The PDK used here is IHP SG13G2 with a modified .lib file: the timing, capacitance and power values were changed, while the .lef, .gds and wire RC files are unchanged. All results below are for the modified .lib, and differ from what the original PDK gives.

File: config.mk
export PLATFORM = ihp-sg13g2
export DESIGN_NAME = johnson_seq_ctrl
export DESIGN_NICKNAME = d
export VERILOG_FILES = /design/src/rtl/johnson_seq_pkg.sv /design/src/rtl/johnson_core.sv /design/src/rtl/johnson_seq_ctrl.sv
export SDC_FILE = /design/constraint.sdc
export NUM_CORES = 1
export LEC_CHECK = 0
export ABC_AREA = 1
export BUFFER_PORTS_ARGS = -buffer_cell sg13g2_buf_2
export CAP_MARGIN = 10
export CELL_PAD_IN_SITES_DETAIL_PLACEMENT = 0
export CELL_PAD_IN_SITES_GLOBAL_PLACEMENT = 1
export CORE_MARGIN = 24
export CORE_UTILIZATION = 30
export CTS_CLUSTER_DIAMETER = 30
export CTS_CLUSTER_SIZE = 5
export DETAILED_ROUTE_END_ITERATION = 7
export HOLD_SLACK_MARGIN = 0.02
export LIB_FILES = /design/modified/sg13g2_stdcell_typ_1p20V_25C.lib
export PLACE_DENSITY = 0.65
export SETUP_SLACK_MARGIN = 0.02
export SLEW_MARGIN = 20
export SYNTH_ARGS = -nofsm -noshare
export SYNTH_HDL_FRONTEND = slang
export SYNTH_SLANG_ARGS = --single-unit
File: constraint.sdc
create_clock -name clk -period 1.4 [get_ports clk]
set_clock_uncertainty 0.2 [all_clocks]
set_input_delay 0.07 -clock clk [delete_from_list [all_inputs] [get_ports clk]]
set_output_delay 0.07 -clock clk [all_outputs]
set_load 0.005 [all_outputs]
File: src/rtl/johnson_seq_pkg.sv
// -----------------------------------------------------------------------------
// johnson_seq_pkg
// Shared definitions for the Johnson sequence controller:
//   - FSM state encodings (IDLE, RUN, PAUSE, DONE)
//   - seq_len(width)          : sequence length, 2*width
//   - johnson_next(q,dir,w)   : one Johnson step forward (dir=0) or reverse
//   - johnson_of_phase(p,w)   : the Johnson code sitting at forward index p
// Vectors are carried at MAX_W bits so the helpers serve any legal WIDTH;
// callers slice the low WIDTH bits.
// -----------------------------------------------------------------------------
package johnson_seq_pkg;

   localparam int MAX_W = 16;

   localparam logic [1:0] ST_IDLE  = 2'd0;
   localparam logic [1:0] ST_RUN   = 2'd1;
   localparam logic [1:0] ST_PAUSE = 2'd2;
   localparam logic [1:0] ST_DONE  = 2'd3;

   function automatic int seq_len(input int width);
      return 2 * width;
   endfunction

   // Forward shifts right and feeds ~q[0] into the top stage; reverse shifts
   // left and feeds ~q[top] into bit 0, which retraces the forward sequence.
   function automatic logic [MAX_W-1:0] johnson_next(input logic [MAX_W-1:0] q,
                                                    input logic             dir,
                                                    input int               width);
      logic [MAX_W-1:0] mask;
      logic [MAX_W-1:0] n;
      logic [3:0]       top;
      mask = MAX_W'((32'd1 << width) - 32'd1);
      top  = 4'(width - 1);
      if (!dir) begin
         n      = q >> 1;
         n[top] = ~q[0];
      end else begin
         n    = (q << 1) & mask;
         n[0] = ~q[top];
      end
      return n;
   endfunction

   // Index p < width: the top p stages are ones. Index p >= width: the ones
   // have drained from the top, leaving (2*width - p) ones at the bottom.
   function automatic logic [MAX_W-1:0] johnson_of_phase(input int p, input int width);
      int v;
      if (p < width) v = ((1 << p) - 1) << (width - p);
      else           v = (1 << (2 * width - p)) - 1;
      return MAX_W'(v);
   endfunction

endpackage

File: src/rtl/johnson_core.sv
// -----------------------------------------------------------------------------
// johnson_core
// WIDTH-stage Johnson register plus its forward phase index, updated together.
// Optional feature macro: JOHNSON_SEQ_DECODE_EN (adds phase_oh and forces any
// non-Johnson q back to zero).
// Ports:
//   clk       rising-edge clock
//   rst       synchronous active-high reset
//   en        take one step this edge
//   dir       0 = forward, 1 = reverse
//   clr       return q/phase to zero (wins over en)
//   q         Johnson counter state
//   phase     forward index of q, 0..2*WIDTH-1
//   phase_oh  registered one-hot of phase (JOHNSON_SEQ_DECODE_EN only)
// -----------------------------------------------------------------------------
module johnson_core
   import johnson_seq_pkg::*;
#(
   parameter  int WIDTH = 4,
   localparam int PH_W  = $clog2(2 * WIDTH)
) (
   input  logic               clk,
   input  logic               rst,
   input  logic               en,
   input  logic               dir,
   input  logic               clr,
   output logic [WIDTH-1:0]   q,
   output logic [PH_W-1:0]    phase
`ifdef JOHNSON_SEQ_DECODE_EN
   ,
   output logic [2*WIDTH-1:0] phase_oh
`endif
);

   localparam int              LEN     = seq_len(WIDTH);
   localparam logic [PH_W-1:0] PH_LAST = PH_W'(LEN - 1);

   logic [MAX_W-1:0] next_wide;
   logic [WIDTH-1:0] q_step;
   logic [PH_W-1:0]  phase_step;
   logic             zero_now;

   assign next_wide = johnson_next(MAX_W'(q), dir, WIDTH);
   assign q_step    = next_wide[WIDTH-1:0];

   // NOTE: every always_comb output gets a default on entry so no path can
   // leave it unassigned and infer a latch.
   always_comb begin
      phase_step = phase;
      if (!dir) phase_step = (phase == PH_LAST) ? '0 : phase + 1'b1;
      else      phase_step = (phase == '0) ? PH_LAST : phase - 1'b1;
   end

`ifdef JOHNSON_SEQ_DECODE_EN
   // q must always equal the code implied by phase; anything else is an
   // upset and the pair is resynchronised to index 0.
   logic [MAX_W-1:0] q_ref;
   assign q_ref    = johnson_of_phase(int'(phase), WIDTH);
   assign zero_now = clr | (q != q_ref[WIDTH-1:0]);
`else
   assign zero_now = clr;
`endif

   // NOTE: sequential state is written with non-blocking assignments only, so
   // every register samples pre-edge values regardless of block ordering.
   always_ff @(posedge clk) begin
      if (rst || zero_now) begin
         q     <= '0;
         phase <= '0;
`ifdef JOHNSON_SEQ_DECODE_EN
         phase_oh <= LEN'(1);
`endif
      end else if (en) begin
         q     <= q_step;
         phase <= phase_step;
`ifdef JOHNSON_SEQ_DECODE_EN
         phase_oh <= LEN'(1) << phase_step;
`endif
      end
   end

endmodule

File: src/rtl/johnson_seq_ctrl.sv
// -----------------------------------------------------------------------------
// johnson_seq_ctrl
// Start/stop/pause sequencer around a WIDTH-bit Johnson counter with direction
// select, programmable step count and a one-cycle done pulse.
// Optional feature macro: JOHNSON_SEQ_DECODE_EN (adds phase_oh output and an
// illegal-state recovery inside the core).
// Ports:
//   clk       rising-edge clock
//   rst       synchronous active-high reset
//   start     begin a run (ignored while busy); latches dir and step_cnt
//   stop      abort a run in RUN/PAUSE; highest priority after rst
//   pause     level hold while running
//   dir       0 = forward, 1 = reverse
//   step_cnt  steps per run, 0 = free-run until stop
//   clr       zero q/phase, honoured only in IDLE or DONE
//   q         Johnson counter state
//   phase     forward index of q
//   busy      high in RUN or PAUSE
//   done      one-cycle pulse at the end of a counted run
//   phase_oh  one-hot phase (JOHNSON_SEQ_DECODE_EN only)
// -----------------------------------------------------------------------------
module johnson_seq_ctrl
   import johnson_seq_pkg::*;
#(
   parameter  int WIDTH = 4,
   parameter  int CNT_W = 8,
   localparam int PH_W  = $clog2(2 * WIDTH)
) (
   input  logic               clk,
   input  logic               rst,
   input  logic               start,
   input  logic               stop,
   input  logic               pause,
   input  logic               dir,
   input  logic [CNT_W-1:0]   step_cnt,
   input  logic               clr,
   output logic [WIDTH-1:0]   q,
   output logic [PH_W-1:0]    phase,
   output logic               busy,
   output logic               done
`ifdef JOHNSON_SEQ_DECODE_EN
   ,
   output logic [2*WIDTH-1:0] phase_oh
`endif
);

   logic [1:0]       state, state_n;
   logic [CNT_W-1:0] remaining, remaining_n;
   logic             dir_lat, dir_lat_n;
   logic             counted, counted_n;
   logic             step_en;
   logic             core_clr;

   always_comb begin
      state_n     = state;
      remaining_n = remaining;
      dir_lat_n   = dir_lat;
      counted_n   = counted;
      step_en     = 1'b0;
      case (state)
         ST_IDLE, ST_DONE: begin
            if (start) begin
               state_n     = ST_RUN;
               dir_lat_n   = dir;
               remaining_n = step_cnt;
               counted_n   = |step_cnt;
            end else begin
               state_n = ST_IDLE;
            end
         end
         ST_RUN: begin
            // The final step leaves remaining at 0; DONE is entered on the
            // edge after it, without stepping again.
            if (stop)                                state_n = ST_IDLE;
            else if (counted && remaining == '0)     state_n = ST_DONE;
            else if (pause)                          state_n = ST_PAUSE;
            else begin
               step_en = 1'b1;
               if (counted) remaining_n = remaining - 1'b1;
            end
         end
         ST_PAUSE: begin
            if (stop)        state_n = ST_IDLE;
            else if (!pause) state_n = ST_RUN;
         end
         default: state_n = ST_IDLE;
      endcase
   end

   always_ff @(posedge clk) begin
      if (rst) begin
         state     <= ST_IDLE;
         remaining <= '0;
         dir_lat   <= 1'b0;
         counted   <= 1'b0;
      end else begin
         state     <= state_n;
         remaining <= remaining_n;
         dir_lat   <= dir_lat_n;
         counted   <= counted_n;
      end
   end

   // clr in the same cycle as start still lands, so the new run starts at 0.
   assign core_clr = clr & ((state == ST_IDLE) | (state == ST_DONE));
   assign busy     = (state == ST_RUN) | (state == ST_PAUSE);
   assign done     = (state == ST_DONE);

   johnson_core #(
      .WIDTH (WIDTH)
   ) u_core (
      .clk      (clk),
      .rst      (rst),
      .en       (step_en),
      .dir      (dir_lat),
      .clr      (core_clr),
      .q        (q),
      .phase    (phase)
`ifdef JOHNSON_SEQ_DECODE_EN
      ,
      .phase_oh (phase_oh)
`endif
   );

endmodule

File: ihp-sg13g2_excerpts/config.mk
# Excerpt of ihp-sg13g2/config.mk
# A value set with ?= is a default, which the design's own settings replace.
export DONT_USE_CELLS += \
sg13g2_lgcp_1 \
sg13g2_sighold \
sg13g2_slgcp_1 \
sg13g2_dfrbp_2
export IO_PLACER_V ?= Metal2
export IO_PLACER_H ?= Metal3
export CORE_MARGIN ?= 17.5
export PLACE_DENSITY ?= 0.65
export MIN_ROUTING_LAYER    ?= Metal2
export MAX_ROUTING_LAYER    ?= Metal5
File: ihp-sg13g2_excerpts/tech.lef
# Excerpt of ihp-sg13g2/lef/sg13g2_tech.lef
LAYER Metal2
  TYPE ROUTING ;
  DIRECTION VERTICAL ;
  PITCH 0.48 ;
  WIDTH 0.20 ;
END Metal2
LAYER Metal3
  TYPE ROUTING ;
  DIRECTION HORIZONTAL ;
  PITCH 0.42 ;
  WIDTH 0.20 ;
END Metal3
LAYER Metal4
  TYPE ROUTING ;
  DIRECTION VERTICAL ;
  PITCH 0.48 ;
  WIDTH 0.20 ;
END Metal4
LAYER Metal5
  TYPE ROUTING ;
  DIRECTION HORIZONTAL ;
  PITCH 0.42 ;
  WIDTH 0.20 ;
END Metal5
# Excerpt of ihp-sg13g2/lef/sg13g2_stdcell.lef
SITE CoreSite
  CLASS CORE ;
  SIZE 0.48 BY 3.78 ;
END CoreSite
File: ihp-sg13g2_excerpts/setRC.tcl
# Excerpt of ihp-sg13g2/setRC.tcl
# kohm/um and pF/um, for estimates until the routed wires are extracted.
set_layer_rc -layer Metal2 -resistance 2.53519E-03 -capacitance 1.69121E-04
set_layer_rc -layer Metal3 -resistance 1.54329E-03 -capacitance 1.82832E-04
set_layer_rc -layer Metal4 -resistance 6.31424E-04 -capacitance 1.66454E-04
set_layer_rc -layer Metal5 -resistance 6.84051E-04 -capacitance 8.57431E-05
set_wire_rc -signal -resistance 2.07259E-03 -capacitance 1.73072E-04
set_wire_rc -clock -resistance 2.48603E-03 -capacitance 1.44812E-04
File: ihp-sg13g2_excerpts/modified/cells.lib
/* modified .lib: these are not the original PDK's values */
/* Excerpt of the modified library that the flow read. It holds, for a selection of cell families,
   the type with the most total area after synthesis of the first run. It also covers part of the
   worst setup path after layout of the first run. Some of that path's arcs have their delay table,
   with only the index points near the path's slews and loads. Further tables are examples, with
   their first few index points only. Other cells, attributes and tables are omitted. */
/* /design/modified/sg13g2_stdcell_typ_1p20V_25C.lib (modified) */
library (sg13g2_stdcell_typ_1p20V_25C) {
  delay_model : table_lookup;
  capacitive_load_unit (1,pf);
  leakage_power_unit : "1pW";
  time_unit : "1ns";
  voltage_unit : "1V";
  input_threshold_pct_fall : 50;
  input_threshold_pct_rise : 50;
  nom_voltage : 1.2;
  output_threshold_pct_fall : 50;
  output_threshold_pct_rise : 50;
  slew_lower_threshold_pct_fall : 20;
  slew_lower_threshold_pct_rise : 20;
  slew_upper_threshold_pct_fall : 80;
  slew_upper_threshold_pct_rise : 80;
  power_lut_template (POWER_7x7ds1) {
    variable_1 : input_transition_time;
    variable_2 : total_output_net_capacitance;
  }
  lu_table_template (TIMING_DELAY_7x7ds1) {
    variable_1 : input_net_transition;
    variable_2 : total_output_net_capacitance;
  }
  power_lut_template (passive_POWER_7x1ds1) {
    variable_1 : input_transition_time;
  }
  cell (sg13g2_a21oi_1) {
    area : 9.072;
    cell_leakage_power : 220.941;
    pin (Y) {
      direction : "output";
      function : "!((A1*A2)+B1)";
      timing () {
        related_pin : "A1";
        timing_sense : negative_unate;
        timing_type : combinational;
        cell_rise (TIMING_DELAY_7x7ds1) {
          index_1 ("0.0186, 0.0966, 0.174");
          index_2 ("0.001, 0.0234, 0.039");
          values ( \
            "0.0328371, 0.125092, 0.188115", \
            "0.0508535, 0.147813, 0.211133", \
            "0.0607156, 0.166916, 0.231042" \
          );
        }
      }
      internal_power () {
        related_pin : "B1";
        rise_power (POWER_7x7ds1) {
          index_1 ("0.0186, 0.0966");
          index_2 ("0.001, 0.0234, 0.039");
          values ( \
            "0.00216068, 0.00259179, 0.00255202", \
            "0.00210341, 0.00235201, 0.00239829" \
          );
        }
      }
    }
    pin (A1) {
      direction : "input";
      capacitance : 0.00346601;
      rise_capacitance : 0.00343381;
      fall_capacitance : 0.00349821;
    }
    pin (A2) {
      direction : "input";
      capacitance : 0.00350691;
      rise_capacitance : 0.00356019;
      fall_capacitance : 0.00345363;
    }
    pin (B1) {
      direction : "input";
      capacitance : 0.00331003;
      rise_capacitance : 0.00339112;
      fall_capacitance : 0.00322896;
    }
  }
  cell (sg13g2_and3_1) {
    area : 12.7008;
    cell_leakage_power : 281.591;
    pin (X) {
      direction : "output";
      function : "(A*B*C)";
      timing () {
        related_pin : "A";
        timing_sense : positive_unate;
        timing_type : combinational;
        cell_rise (TIMING_DELAY_7x7ds1) {
          index_1 ("0.0186, 0.0966, 0.174");
          index_2 ("0.001, 0.0234, 0.039");
          values ( \
            "0.0647283, 0.119166, 0.150819", \
            "0.087624, 0.142429, 0.17429", \
            "0.104291, 0.160201, 0.192078" \
          );
        }
      }
    }
    pin (A) {
      direction : "input";
      capacitance : 0.00223143;
      rise_capacitance : 0.00222517;
      fall_capacitance : 0.00223769;
    }
    pin (B) {
      direction : "input";
      capacitance : 0.00221268;
      rise_capacitance : 0.00224975;
      fall_capacitance : 0.00217562;
    }
    pin (C) {
      direction : "input";
      capacitance : 0.00221978;
      rise_capacitance : 0.00226742;
      fall_capacitance : 0.00217215;
    }
  }
  cell (sg13g2_buf_8) {
    area : 23.5872;
    cell_leakage_power : 1537.77;
    pin (X) {
      direction : "output";
      function : "A";
    }
    pin (A) {
      direction : "input";
      capacitance : 0.00753789;
      rise_capacitance : 0.00766379;
      fall_capacitance : 0.00741199;
    }
  }
  cell (sg13g2_dfrbpq_1) {
    area : 48.9888;
    cell_leakage_power : 1112.92;
    pin (Q) {
      direction : "output";
      function : "IQ";
      timing () {
        related_pin : "CLK";
        timing_sense : non_unate;
        timing_type : rising_edge;
        cell_rise (TIMING_DELAY_7x7ds1) {
          index_1 ("0.0186, 0.0966");
          index_2 ("0.001, 0.0234");
          values ( \
            "0.115671, 0.163951", \
            "0.143473, 0.192179" \
          );
        }
      }
    }
    pin (CLK) {
      direction : "input";
      capacitance : 0.00238192;
      rise_capacitance : 0.00255364;
      fall_capacitance : 0.00218159;
      internal_power () {
        rise_power (passive_POWER_7x1ds1) {
          index_1 ("0.0186, 0.0966, 0.174");
          values ( \
            "0.00905838, 0.00874161, 0.00876326" \
          );
        }
      }
    }
    pin (D) {
      direction : "input";
      capacitance : 0.00122087;
      rise_capacitance : 0.0012122;
      fall_capacitance : 0.00122956;
    }
    pin (RESET_B) {
      direction : "input";
      capacitance : 0.00437453;
      rise_capacitance : 0.00438307;
      fall_capacitance : 0.00436741;
    }
    ff (IQ,IQN) {
      clear : "RESET_B'";
      clocked_on : "CLK";
      next_state : "D";
    }
  }
  cell (sg13g2_dlygate4sd3_1) {
    area : 16.3296;
    pin (X) {
      direction : "output";
      function : "A";
      timing () {
        related_pin : "A";
        timing_sense : positive_unate;
        timing_type : combinational;
        cell_fall (TIMING_DELAY_7x7ds1) {
          index_1 ("0.0186, 0.0966");
          index_2 ("0.001, 0.0234, 0.039");
          values ( \
            "0.312269, 0.380235, 0.414578", \
            "0.349805, 0.417751, 0.451643" \
          );
        }
      }
    }
    pin (A) {
      direction : "input";
      capacitance : 0.00132154;
      rise_capacitance : 0.00130518;
      fall_capacitance : 0.00133791;
    }
  }
  cell (sg13g2_inv_1) {
    area : 5.4432;
    cell_leakage_power : 103.325;
    pin (Y) {
      direction : "output";
      function : "!(A)";
      timing () {
        related_pin : "A";
        timing_sense : negative_unate;
        timing_type : combinational;
        cell_rise (TIMING_DELAY_7x7ds1) {
          index_1 ("0.0186, 0.0966");
          index_2 ("0.001, 0.0234, 0.039, 0.0648");
          values ( \
            "0.0154235, 0.0636727, 0.0961028, 0.149636", \
            "0.0298751, 0.0955342, 0.129256, 0.182963" \
          );
        }
      }
      internal_power () {
        related_pin : "A";
        rise_power (POWER_7x7ds1) {
          index_1 ("0.0186, 0.0966");
          index_2 ("0.001, 0.0234");
          values ( \
            "0.00160947, 0.00206968", \
            "0.001609, 0.0018135" \
          );
        }
      }
    }
    pin (A) {
      direction : "input";
      capacitance : 0.0031542;
      rise_capacitance : 0.00321112;
      fall_capacitance : 0.00309728;
    }
  }
  cell (sg13g2_mux2_1) {
    area : 18.144;
    cell_leakage_power : 605.994;
    pin (X) {
      direction : "output";
      function : "(!S*A0)+(S*A1)";
      timing () {
        related_pin : "A0";
        timing_sense : positive_unate;
        timing_type : combinational;
        cell_rise (TIMING_DELAY_7x7ds1) {
          index_1 ("0.0186, 0.0966, 0.174");
          index_2 ("0.001, 0.0234, 0.039");
          values ( \
            "0.0979808, 0.185564, 0.240616", \
            "0.142025, 0.230021, 0.285192", \
            "0.171996, 0.2611, 0.316449" \
          );
        }
      }
    }
    pin (A0) {
      direction : "input";
      capacitance : 0.00283616;
      rise_capacitance : 0.00287947;
      fall_capacitance : 0.00279284;
    }
    pin (A1) {
      direction : "input";
      capacitance : 0.0029423;
      rise_capacitance : 0.00298544;
      fall_capacitance : 0.00289917;
    }
    pin (S) {
      direction : "input";
      capacitance : 0.00515132;
      rise_capacitance : 0.00519852;
      fall_capacitance : 0.00510411;
    }
  }
  cell (sg13g2_nand2_1) {
    area : 7.2576;
    cell_leakage_power : 201.489;
    pin (Y) {
      direction : "output";
      function : "!(A*B)";
      timing () {
        related_pin : "A";
        timing_sense : negative_unate;
        timing_type : combinational;
        cell_rise (TIMING_DELAY_7x7ds1) {
          index_1 ("0.0186, 0.0966");
          index_2 ("0.001, 0.0234");
          values ( \
            "0.0270344, 0.103364", \
            "0.0520097, 0.15412" \
          );
        }
      }
    }
    pin (A) {
      direction : "input";
      capacitance : 0.00256848;
      rise_capacitance : 0.0026056;
      fall_capacitance : 0.00253136;
    }
    pin (B) {
      direction : "input";
      capacitance : 0.00265053;
      rise_capacitance : 0.00275547;
      fall_capacitance : 0.00254558;
    }
  }
  cell (sg13g2_nor2_1) {
    area : 7.2576;
    cell_leakage_power : 145.116;
    pin (Y) {
      direction : "output";
      function : "!(A+B)";
    }
    pin (A) {
      direction : "input";
      capacitance : 0.0026758;
      rise_capacitance : 0.00265072;
      fall_capacitance : 0.00270088;
    }
    pin (B) {
      direction : "input";
      capacitance : 0.00256877;
      rise_capacitance : 0.00263364;
      fall_capacitance : 0.0025039;
    }
  }
  cell (sg13g2_nor3_1) {
    area : 9.072;
    pin (Y) {
      direction : "output";
      function : "!(A+B+C)";
      timing () {
        related_pin : "C";
        timing_sense : negative_unate;
        timing_type : combinational;
        cell_fall (TIMING_DELAY_7x7ds1) {
          index_1 ("0.0186, 0.0966, 0.174");
          index_2 ("0.001, 0.0234, 0.039");
          values ( \
            "0.0241027, 0.0740401, 0.107577", \
            "0.0478976, 0.120637, 0.157234", \
            "0.0604084, 0.155325, 0.198306" \
          );
        }
      }
    }
    pin (A) {
      direction : "input";
      capacitance : 0.00264966;
      rise_capacitance : 0.00261371;
      fall_capacitance : 0.0026856;
    }
    pin (B) {
      direction : "input";
      capacitance : 0.00265959;
      rise_capacitance : 0.00265113;
      fall_capacitance : 0.00266805;
    }
    pin (C) {
      direction : "input";
      capacitance : 0.00255091;
      rise_capacitance : 0.00261904;
      fall_capacitance : 0.00248278;
    }
  }
  cell (sg13g2_o21ai_1) {
    area : 9.072;
    cell_leakage_power : 186.161;
    pin (Y) {
      direction : "output";
      function : "!((A1+A2)*B1)";
      timing () {
        related_pin : "A1";
        timing_sense : negative_unate;
        timing_type : combinational;
        cell_rise (TIMING_DELAY_7x7ds1) {
          index_1 ("0.0186, 0.0966");
          index_2 ("0.001, 0.0234, 0.039");
          values ( \
            "0.0581521, 0.194555, 0.287956", \
            "0.082953, 0.222748, 0.316395" \
          );
        }
      }
    }
    pin (A1) {
      direction : "input";
      capacitance : 0.00330412;
      rise_capacitance : 0.0033949;
      fall_capacitance : 0.00321334;
    }
    pin (A2) {
      direction : "input";
      capacitance : 0.00327379;
      rise_capacitance : 0.00345699;
      fall_capacitance : 0.00309059;
    }
    pin (B1) {
      direction : "input";
      capacitance : 0.00314544;
      rise_capacitance : 0.00323363;
      fall_capacitance : 0.00305725;
    }
  }
  cell (sg13g2_tiehi) {
    area : 7.2576;
    cell_leakage_power : 74.9053;
    pin (L_HI) {
      direction : "output";
      function : "1";
    }
  }
  cell (sg13g2_xnor2_1) {
    area : 14.5152;
    cell_leakage_power : 294.098;
    pin (Y) {
      direction : "output";
      function : "!(A^B)";
      timing () {
        related_pin : "A";
        timing_sense : non_unate;
        timing_type : combinational;
        cell_rise (TIMING_DELAY_7x7ds1) {
          index_1 ("0.0186, 0.0966");
          index_2 ("0.001, 0.0234, 0.039");
          values ( \
            "0.0576599, 0.1976, 0.292928", \
            "0.0868541, 0.231698, 0.327412" \
          );
        }
      }
    }
    pin (A) {
      direction : "input";
      capacitance : 0.00477852;
      rise_capacitance : 0.00480673;
      fall_capacitance : 0.00475031;
    }
    pin (B) {
      direction : "input";
      capacitance : 0.00432506;
      rise_capacitance : 0.00434317;
      fall_capacitance : 0.00430696;
    }
  }
}
(results with the modified .lib)
Word-level counts from Yosys, hierarchy flattened
Index checks and enable logic that the tools add are counted.
{"block": "word_totals", "ff_bits": 19, "latchBits": 0, "ram_bits": 0, "mem_bits_ro": 0, "input_bits": 15, "mem_count": 0}
{"block": "op_classes", "add_sub_neg": 3, "multipliers": 0, "n_div": 0, "order_cmp": 0, "n_eq_ne": 11, "n_shift": 0, "n_mux": 21, "bitwise_logic": 5, "n_reduce_logical": 11}
{"op": "8-bit 2-to-1 mux", "count": 5}
{"op": "8-bit one-hot mux with 2 select lines", "count": 1}
{"op": "2-bit 2-to-1 mux", "count": 5}
{"op": "2-bit != test, second input constant", "count": 5}
{"op": "3-bit 2-to-1 mux", "count": 3}
{"op": "8-bit zero test", "count": 1}
{"op": "8-bit OR reduction", "count": 1}
{"op": "8-bit by 1-bit subtractor with 8-bit output, second input constant", "count": 1}
{"op": "2-bit one-hot mux with 3 select lines", "count": 1}
{"op": "6-bit AND reduction", "count": 1}
{"op": "1-bit 2-to-1 mux", "count": 5}
{"op": "2-bit equality test, second input constant", "count": 2}
{"op": "4-bit 2-to-1 mux", "count": 1}
{"op": "4-bit != test, second input constant", "count": 1}
{"op": "2-bit AND reduction", "count": 2}
{"op": "3-bit by 1-bit adder with 3-bit output, second input constant", "count": 1}
{"op": "3-bit equality test, second input constant", "count": 1}
{"op": "3-bit zero test", "count": 1}
{"op": "3-bit != test, second input constant", "count": 1}
{"op": "3-bit by 1-bit subtractor with 3-bit output, second input constant", "count": 1}
{"op": "2-bit by 1-bit equality test with 1-bit output, second input constant", "count": 1}
{"op": "2-bit zero test", "count": 1}
{"op": "1-bit inverter", "count": 2}
{"op": "1-bit bitwise OR", "count": 2}
{"op": "other kinds (5)", "count": 5}

Longest topological paths before layout
Gate-level depths: netlist of the first run.
{"block": "logic_depth", "word_depth": 6, "mapped_depth": 10, "depth_no_buf": 10}

By module
From an unflattened synthesis of the first run, not the netlist that was laid out.
{"block": "hier_totals", "hier_cells": 183, "area_unflattened_um2": 2287.8}
{"module": "johnson_seq_ctrl", "instances": 1, "cells_each": 138, "area_per_inst_um2": 1607.4, "seq_area_each_um2": 587.9}
{"module": "johnson_core", "instances": 1, "cells_each": 45, "area_per_inst_um2": 680.4, "seq_area_each_um2": 342.9}

Least setup slack after synthesis of the first run
OpenSTA, ideal clock, no wires.
{"block": "synth_timing", "path_kind": "reg2reg", "startpoint": "register remaining[0]", "endpoint": "register u_core.phase[0]", "setup_ns": 0.092, "arrival_time_ns": 0.725, "required_time_ns": 1.108, "path_slack_ns": 0.383, "stages_incl_launch_ff": 9, "path_buffers": 1, "path_cell_list": "dfrbpq_1 nor2_2 and4_1 and3_1 and3_2 nor2_2 buf_8 and2_1 nor3_2"}
{"block": "synth_between", "elab_chain_cells": 5}
{"item": "start, declared", "line": "johnson_seq_ctrl.sv:48", "source": "logic [CNT_W-1:0] remaining, remaining_n;"}
{"item": "start signal, assigned", "line": "johnson_seq_ctrl.sv:98", "source": "remaining <= remaining_n;"}
{"item": "8-bit zero test", "line": "johnson_seq_ctrl.sv:75", "source": "else if (counted && remaining == '0) state_n = ST_DONE;"}
{"item": "1-bit logical AND", "line": "johnson_seq_ctrl.sv:75"}
{"item": "1-bit 2-to-1 mux", "line": "johnson_seq_ctrl.sv:75"}
{"item": "1-bit 2-to-1 mux", "line": "johnson_seq_ctrl.sv:74", "source": "if (stop) state_n = ST_IDLE;"}
{"item": "1-bit 2-to-1 mux", "line": "johnson_seq_ctrl.sv:60", "source": "case (state)"}
{"item": "end signal, assigned", "line": "johnson_core.sv:75", "source": "phase <= phase_step;"}
{"item": "end, declared", "line": "johnson_core.sv:28", "source": "output logic [PH_W-1:0] phase"}
No other way between the ends.
A chain may end at the register's enable or synchronous reset.

Worst setup path in the final report of the first run
{"block": "layout_timing", "startpoint": "register state[0]", "endpoint": "register dir_lat"}
{"block": "layout_between", "elab_chain_cells": 3, "word_cells_on_any_way": 4, "cone_classes": "eq/ne (1); reduce/logical (3)"}
{"item": "start, declared", "line": "johnson_seq_ctrl.sv:47", "source": "logic [1:0] state, state_n;"}
{"item": "start signal, assigned", "line": "johnson_seq_ctrl.sv:97", "source": "state <= state_n;"}
{"item": "2-bit equality test or 2-bit zero test (tied branches)", "line": "johnson_seq_ctrl.sv:60"}
{"item": "2-bit OR reduction (*)", "line": "johnson_seq_ctrl.sv:60"}
{"item": "2-bit AND reduction (no line) (*)"}
{"item": "end signal, assigned", "line": "johnson_seq_ctrl.sv:99", "source": "dir_lat <= dir_lat_n;"}
{"item": "end, declared", "line": "johnson_seq_ctrl.sv:49", "source": "logic dir_lat, dir_lat_n;"}
Every way passes the cells marked *; elsewhere a longest branch is shown, timed or not.

The excerpt's cells in the synthesized netlist of the first run
{"cell_type": "dfrbpq_1", "count": 19, "total_area_um2": 930.8}
{"cell_type": "a21oi_1", "count": 36, "total_area_um2": 326.6}
{"cell_type": "inv_1", "count": 43, "total_area_um2": 234.1}
{"cell_type": "nor2_1", "count": 26, "total_area_um2": 188.7}
{"cell_type": "nand2_1", "count": 10, "total_area_um2": 72.6}
{"cell_type": "and3_1", "count": 5, "total_area_um2": 63.5}
{"cell_type": "nor3_1", "count": 7, "total_area_um2": 63.5}
{"cell_type": "buf_8", "count": 1, "total_area_um2": 23.6}
{"cell_type": "mux2_1", "count": 1, "total_area_um2": 18.1}
{"cell_type": "xnor2_1", "count": 1, "total_area_um2": 14.5}
{"cell_type": "o21ai_1", "count": 1, "total_area_um2": 9.1}
{"cell_type": "tiehi", "count": 1, "total_area_um2": 7.3}
{"cell_type": "types not in the excerpt (14)", "count": 34, "total_area_um2": 384.5}
{"cell_type": "all cells", "count": 185, "total_area_um2": 2336.8}

Worst setup path after layout of the first run, arc by arc
Loads are pin plus wire capacitance. Wire resistance can move a delay away from a plain table lookup.
{"block": "layout_launch", "path_kind": "reg2reg", "launch_clk_at_ns": 0.1514}
{"cell_type": "dfrbpq_1", "arc": "CLK -> Q", "edge_in_out": "rise -> rise", "wire_delay_in_ns": 0.0000, "input_slew_ns": 0.0309, "load_cap_pF": 0.0122, "cell_delay_ns": 0.1442, "out_arrival_ns": 0.2956}
{"cell_type": "inv_2", "arc": "A -> Y", "edge_in_out": "rise -> fall", "wire_delay_in_ns": 0.0001, "input_slew_ns": 0.0432, "load_cap_pF": 0.0085, "cell_delay_ns": 0.0248, "out_arrival_ns": 0.3204}
{"cell_type": "nor2_2", "arc": "B -> Y", "edge_in_out": "fall -> rise", "wire_delay_in_ns": 0.0000, "input_slew_ns": 0.0170, "load_cap_pF": 0.0412, "cell_delay_ns": 0.1516, "out_arrival_ns": 0.4720}
{"cell_type": "nor2_2", "arc": "B -> Y", "edge_in_out": "rise -> fall", "wire_delay_in_ns": 0.0009, "input_slew_ns": 0.1835, "load_cap_pF": 0.0170, "cell_delay_ns": 0.0972, "out_arrival_ns": 0.5701}
{"cell_type": "inv_1", "arc": "A -> Y", "edge_in_out": "fall -> rise", "wire_delay_in_ns": 0.0001, "input_slew_ns": 0.0682, "load_cap_pF": 0.0259, "cell_delay_ns": 0.0892, "out_arrival_ns": 0.6595}
{"cell_type": "nor3_1", "arc": "C -> Y", "edge_in_out": "rise -> fall", "wire_delay_in_ns": 0.0002, "input_slew_ns": 0.0856, "load_cap_pF": 0.0041, "cell_delay_ns": 0.0541, "out_arrival_ns": 0.7138}
{"cell_type": "dlygate4sd3_1", "arc": "A -> X", "edge_in_out": "fall -> fall", "wire_delay_in_ns": 0.0000, "input_slew_ns": 0.0345, "load_cap_pF": 0.0042, "cell_delay_ns": 0.3295, "out_arrival_ns": 1.0434}
{"cell_type": "nor3_1", "arc": "B -> Y", "edge_in_out": "fall -> rise", "wire_delay_in_ns": 0.0000, "input_slew_ns": 0.0349, "load_cap_pF": 0.0015, "cell_delay_ns": 0.0816, "out_arrival_ns": 1.1250}
{"block": "layout_capture", "arrival_time_ns": 1.1250, "required_time_ns": 1.2615, "path_slack_ns": 0.1366}

(results with the modified .lib)
==> flow_summary.yaml, run 1 <==
die:
  core_area_mm2: 0.00730
  dieHeight_um: 136
  fp.dieW_um: 136
  io_pins: 24
  rows: 22
  die-area_mm2: 0.0186
  tap_cells: 0
  initial_core_util_pct: 32.0
power_and_ir_drop:
  ir_drop_uv: 2360
  power_switching_mw: 0.270
  leakagePower_nw: 384
  clockPowerShare_pct: 18.7
  power_density_mw_per_mm2: 364
  swShare_pct: 24.6
  pwr-share-seq_pct: 59.7
  internal_power_mw: 0.829
  pwr-share-comb_pct: 21.6
sta:
  hold_ws_ns: 0.0226
  slew_headroom_pct: 92.6
  period_needed_ns: 1.26
  min_period_over_period_pct: 90.2
  clock.fmax_ghz: 0.791
  rsz0062_at_grt: "false"
  final_max_slew_viol_count: 0
  hold_viol: 0
  worstMarginPinSlew_ns: 0.185
  setup_violations: 0
  fin_tns_setup_ns: 0
  drv_fanout: 0
clocking:
  cts_tree: "done"
  cts_buffer_depth: 2
  clkSinkCount: 19
  cts_resized: 0
  htreeDepth: 2
  cts_hold_buf: 16
  cts.clk_slew.worst_paths_ns: 0.03
  cts_buffers: 5
  cts_setup_buffers: 0
  cts_root_buf: "buf_4"
  clkLatencyLatePin_ns: 0.15
cells_and_area:
  syn_to_final_growth_pct: 29.2
  drive_gt1_share_pct: 19.6
  nets: 266
  antenna_cells: 0
synthesis:
  synth-seq-cells: 19
  synthDistinctLibCells: 26
  ys_seq_area_share_pct: 39.8
  yosys-top-cells-area: "dfrbpq_1 40%, a21oi_1 14%, inv_1 10%, nor2_1 8.1%, nor2_2 3.3%"
  syn_inst: 185
  yosysWarnings: 1
  ys_top_cells_by_count: "43 x inv_1, 36 x a21oi_1, 26 x nor2_1"
  synth.most_common_cell: "inv_1"
  netlist_area_mm2: 0.00234
  synthFlopType: "dfrbpq_1"
  synth_top_cell_by_area: "dfrbpq_1"
  avgSynthCellArea_um2: 12.6
  yosys.area.top_type_share_pct: 39.8
grt:
  use_metal3_pct: 6.18
  grt_pass1_vias: 1329
  grt_max_degree: 9
  grt-ovfl-total: 0
  metal4_usage_pct: 0
  gr-usage-metal2_pct: 8.26
  grt_pass1_wl_um: 7290
  antenna_found_initial: 0
  track_usage_pct: 3.56
  top_usage_layer: "Metal2"
routing:
  drt_wl_total_um: 4550
  vias: 1248
  via_per_inst: 4.99
  ant_nets: 0
  route.detailed.drc: 0
  wl_per_cell_um: 18.2
  dr.pass1.iters: 4
  drt_iter0_markers: 66
place:
  post-dp-hpwl_um: 3590
  gp_congestion: 0.458
  numPortBuffers: 23
setup_path:
  r2r-end: "dir_lat"
  setup.worst_path.end_class: "flip-flop"
  r2r_start: "state[0]"
  path_class: "flip-flop to flip-flop"
  r2r_cells: 7
  start_kind: "flip-flop"
  crit_required_ns: 1.26
  arrival_ns: 1.12
  reg2reg_setup_slack_ns: 0.14
  critPathMaxFanout: 6
min_path:
  hold_class: "flip-flop to flip-flop"
  holdPathStages: 2
  worstHoldStart: "u_core.phase[2]"
  min_to: "u_core.phase[2]"
run:
  drv_cap: 0
outcome:
  run_status: "complete, no violations"
-- power by group through the flow --
stage	combinational, mW	clock [mW]	sequential, mW
5_1_grt	0.273	0.240	0.659
3_5_place_dp	0.220	0	0.663
6_report	0.238	0.205	0.657
4_1_cts	0.239	0.220	0.656
3_3_place_gp	0.222	0	0.662
2_1_floorplan	0.165	0	0.659
-- kinds of logic (layout without fill, tap and decap cells) --
logic type | count (synthesis) | count (layout) | synth area share [%]
AOI/OAI and AO/OA | 45 | 45 | 18.7
xor gates and xnor gates | 1 | 1 | 0.621
buffers and inverters | 50 | 97 | 13.0
DFF | 19 | 19 | 39.8
muxes | 1 | 1 | 0.776
other | 1 | 19 | 0.311
and+or+nand+nor | 68 | 68 | 26.7
-- worst max-delay path, cell delays in order (launching register included) --
cell and delay, ns:
dfrbpq_1 0.14, inv_2 0.02, nor2_2 0.15, nor2_2 0.10, inv_1 0.09, nor3_1 0.05
dlygate4sd3_1 0.33, nor3_1 0.08
-- cell usage in the layout, fill, tap and decap left out, types with 2 or more instances in the layout --
| cell | n |
|---|---|
| a21oi_1 | 36 |
| buf_4 | 5 |
| and2_1 | 2 |
| inv_1 | 43 |
| and3_1 | 5 |
| nor2_1 | 26 |
| buf_2 | 25 |
| nor3_1 | 7 |
| inv_2 | 2 |
| a22oi_1 | 4 |
| nand3_1 | 2 |
| dfrbpq_1 | 19 |
| nand2_1 | 10 |
| nand4_1 | 2 |
| dlygate4sd3_1 | 16 |
| a21oi_2 | 4 |
| nor2_2 | 7 |
| nor3_2 | 3 |
| buf_1 | 5 |
| tiehi | 19 |
-- worst max path at each step --
stage                  from         endpoint  slack [ns]  cells past startpoint
6_report           state[0]          dir_lat        0.14                      7
5_1_grt            state[0]          dir_lat        0.04                      7
4_1_cts            state[0]          dir_lat        0.12                      7
3_5_place_dp       state[0]      u_core.q[0]        0.21                     11
3_3_place_gp       state[0]     remaining[4]        0.21                      9
2_1_floorplan  remaining[0]  u_core.phase[0]        0.38                      8
-- registers in the layout, indices dropped and copies added (netlist names) --
| name | cells |
|---|---|
| u_core.q | 4 |
| u_core.phase | 3 |
| remaining | 8 |
| dir_lat | 1 |
| counted | 1 |
| state | 2 |
-- routing by layer --
| layer | routed length (um) | part of all wire (%) | vias to the layer above |
|---|---|---|---|
| Metal5 | 0 | 0 | - |
| Metal4 | 30 | 0.66 | 0 |
| Metal3 | 2090 | 46 | 8 |
| Metal2 | 2430 | 53 | 527 |
| Metal1 | - | - | 713 |
-- cell type report --
| cell class | instances | area, um2 |
|---|---|---|
| Multi-Input combinational cell | 115 | 1090 |
| Timing Repair Buffer | 45 | 515 |
| Tie cell | 19 | 138 |
| Inverter | 46 | 259 |
| Clock buffer | 6 | 81.6 |
| Sequential cell | 19 | 931 |
| Fill cell | 497 | 4290 |
-- metrics by stage --
stage | power, mW | instances | area, um2 | util [%] | setup slack, ns
3_5_place_dp | 0.882 | 228 | 2680 | 36.6 | 0.205
5_1_grt | 1.17 | 250 | 3020 | 41.3 | 0.0383
6_report | 1.10 | 250 | 3020 | 41.3 | 0.137
4_1_cts | 1.12 | 250 | 3020 | 41.3 | 0.123
2_1_floorplan | 0.824 | 203 | 2470 | - | 0.383
3_3_place_gp | 0.884 | 228 | 2680 | 36.6 | 0.206
No activity file was read; power rests on OpenSTA's default activity.
==> run 2, diff against run 1 <==
CORE_MARGIN = 25   (was 24)
(results with the modified .lib)
==> flow_summary.yaml, run 2 (synthesis gave the netlist of run 1 again) <==
outcome:
  run_status: "complete, no violations"
grt:
  antenna_found_initial: 0
  grt_pass1_wl_um: 7640
  grt_max_degree: 9
  grt_pass1_vias: 1298
  track_usage_pct: 3.57
  grt-ovfl-total: 0
sta:
  fin_tns_setup_ns: 0
  hold_ws_ns: 0.0144
  period_needed_ns: 1.32
  worstMarginPinSlew_ns: 0.173
  clock.fmax_ghz: 0.757
  final_max_slew_viol_count: 0
  min_period_over_period_pct: 94.4
  hold_viol: 0
  drv_fanout: 0
  slew_headroom_pct: 93.1
  setup_slack_ns: 0.0782
  setup_violations: 0
  rsz0062_at_grt: "false"
clocking:
  cts_root_buf: "buf_4"
  clkSinkCount: 19
  cts_buffers: 5
  htreeDepth: 2
  cts_tree: "done"
  cts_resized: 0
  cts_buffer_depth: 2
  cts.clk_slew.worst_paths_ns: 0.04
  clkLatencyLatePin_ns: 0.16
setup_path:
  endpoint: "u_core.phase[1]"
  start_kind: "flip-flop"
  reg2reg_setup_slack_ns: 0.08
  critPathMaxFanout: 5
  startpoint: "remaining[1]"
  arrival_ns: 1.20
  r2r_start: "remaining[1]"
  r2r_cells: 8
  setup.worst_path.end_class: "flip-flop"
  r2r-end: "u_core.phase[1]"
  crit_required_ns: 1.27
  path_class: "flip-flop to flip-flop"
routing:
  dr.pass1.iters: 4
  vias: 1309
  highest_layer: "Metal4"
  drt_iter0_markers: 78
  wl_metal4_um: 82
  route.detailed.drc: 0
  wl_per_cell_um: 18.9
  drt_wl_total_um: 4830
  wl_metal3_um: 2170
  metal2_length_um: 2580
  via_per_inst: 5.13
  ant_nets: 0
cells_and_area:
  top_regs: "remaining: 8 flops, u_core.q: 4 flops, u_core.phase: 3 flops"
  largest_register_ffs: 8
  final_common_cell: "inv_1"
  final_cell_mix: "43 x inv_1, 36 x a21oi_1, 26 x nor2_1"
  antenna_cells: 0
  drive_gt1_share_pct: 19.2
  syn_to_final_growth_pct: 30.7
  fin_util_pct: 42.1
  largest-register: "remaining"
  nets: 271
power_and_ir_drop:
  ir_drop_uv: 1940
  leakagePower_nw: 381
  power_mw: 1.11
  power_density_mw_per_mm2: 364
die:
  io_pins: 24
  dieHeight_um: 138
  core_area_mm2: 0.00726
  initial_core_util_pct: 32.2
  rows: 22
  tap_cells: 0
  fp.dieW_um: 138
  die-area_mm2: 0.0191
min_path:
  holdPathStages: 4
  hold_class: "input port to flip-flop"
run:
  drv_cap: 0
place:
  gp_congestion: 0.467
  numPortBuffers: 23
  post-dp-hpwl_um: 3670
  post-place-ws_ns: 0.218
## run 2: changes by cell type in the layout (fill, tap and decap cells not counted), sizes merged
cell  delta
buf      +5
## run 2: critical path, cell delays in order, from the launching register on
cell	delay (ns)
dfrbpq_1	0.14
nor2_2	0.07
and4_1	0.11
and3_1	0.09
and3_2	0.11
nor2_2	0.06
o21ai_1	0.08
a21oi_1	0.03
dlygate4sd3_1	0.33
## run 2: what timing repair did
action,in CTS,in global routing
setup buffers,0,4
hold buffers,16,0
endpoints found under the setup margin,0,1
hold endpoints to repair,18,0
## run 2: per-stage QoR
stage | instances | instance area (um2)
after floorplan | 203 | 2470
after CTS | 251 | 3030
after global placement | 229 | 2680
after detailed placement | 229 | 2680
final | 255 | 3060
after global routing | 255 | 3060
## run 2: cell type report
class	count	area, um2
tie cells	19	138
repair buffers	50	552
multi-input cells	115	1090
clock buffers	6	81.6
inverters	46	259
flip-flops and latches	19	931
fillers	483	4210
## run 2: metal layers
metal,vias up,track usage (%)
Metal5,-,0
Metal4,0,0
Metal3,20,5.72
Metal2,566,8.92
Metal1,723,-
## run 2: how the worst min path moves through the flow
stage,from,endpoint
3_3_place_gp,u_core.phase[2],u_core.phase[2]
6_report,start,counted
3_5_place_dp,u_core.phase[2],u_core.phase[2]
4_1_cts,start,counted
2_1_floorplan,rst,counted
5_1_grt,u_core.phase[2],u_core.phase[2]
## run 2: power by group
part / switching (mW) / internal (mW) / total, mW
combinational: 0.149 / 0.0971 / 0.246
sequential: 0.0131 / 0.643 / 0.656
clock: 0.118 / 0.0926 / 0.211
total: 0.280 / 0.832 / 1.11
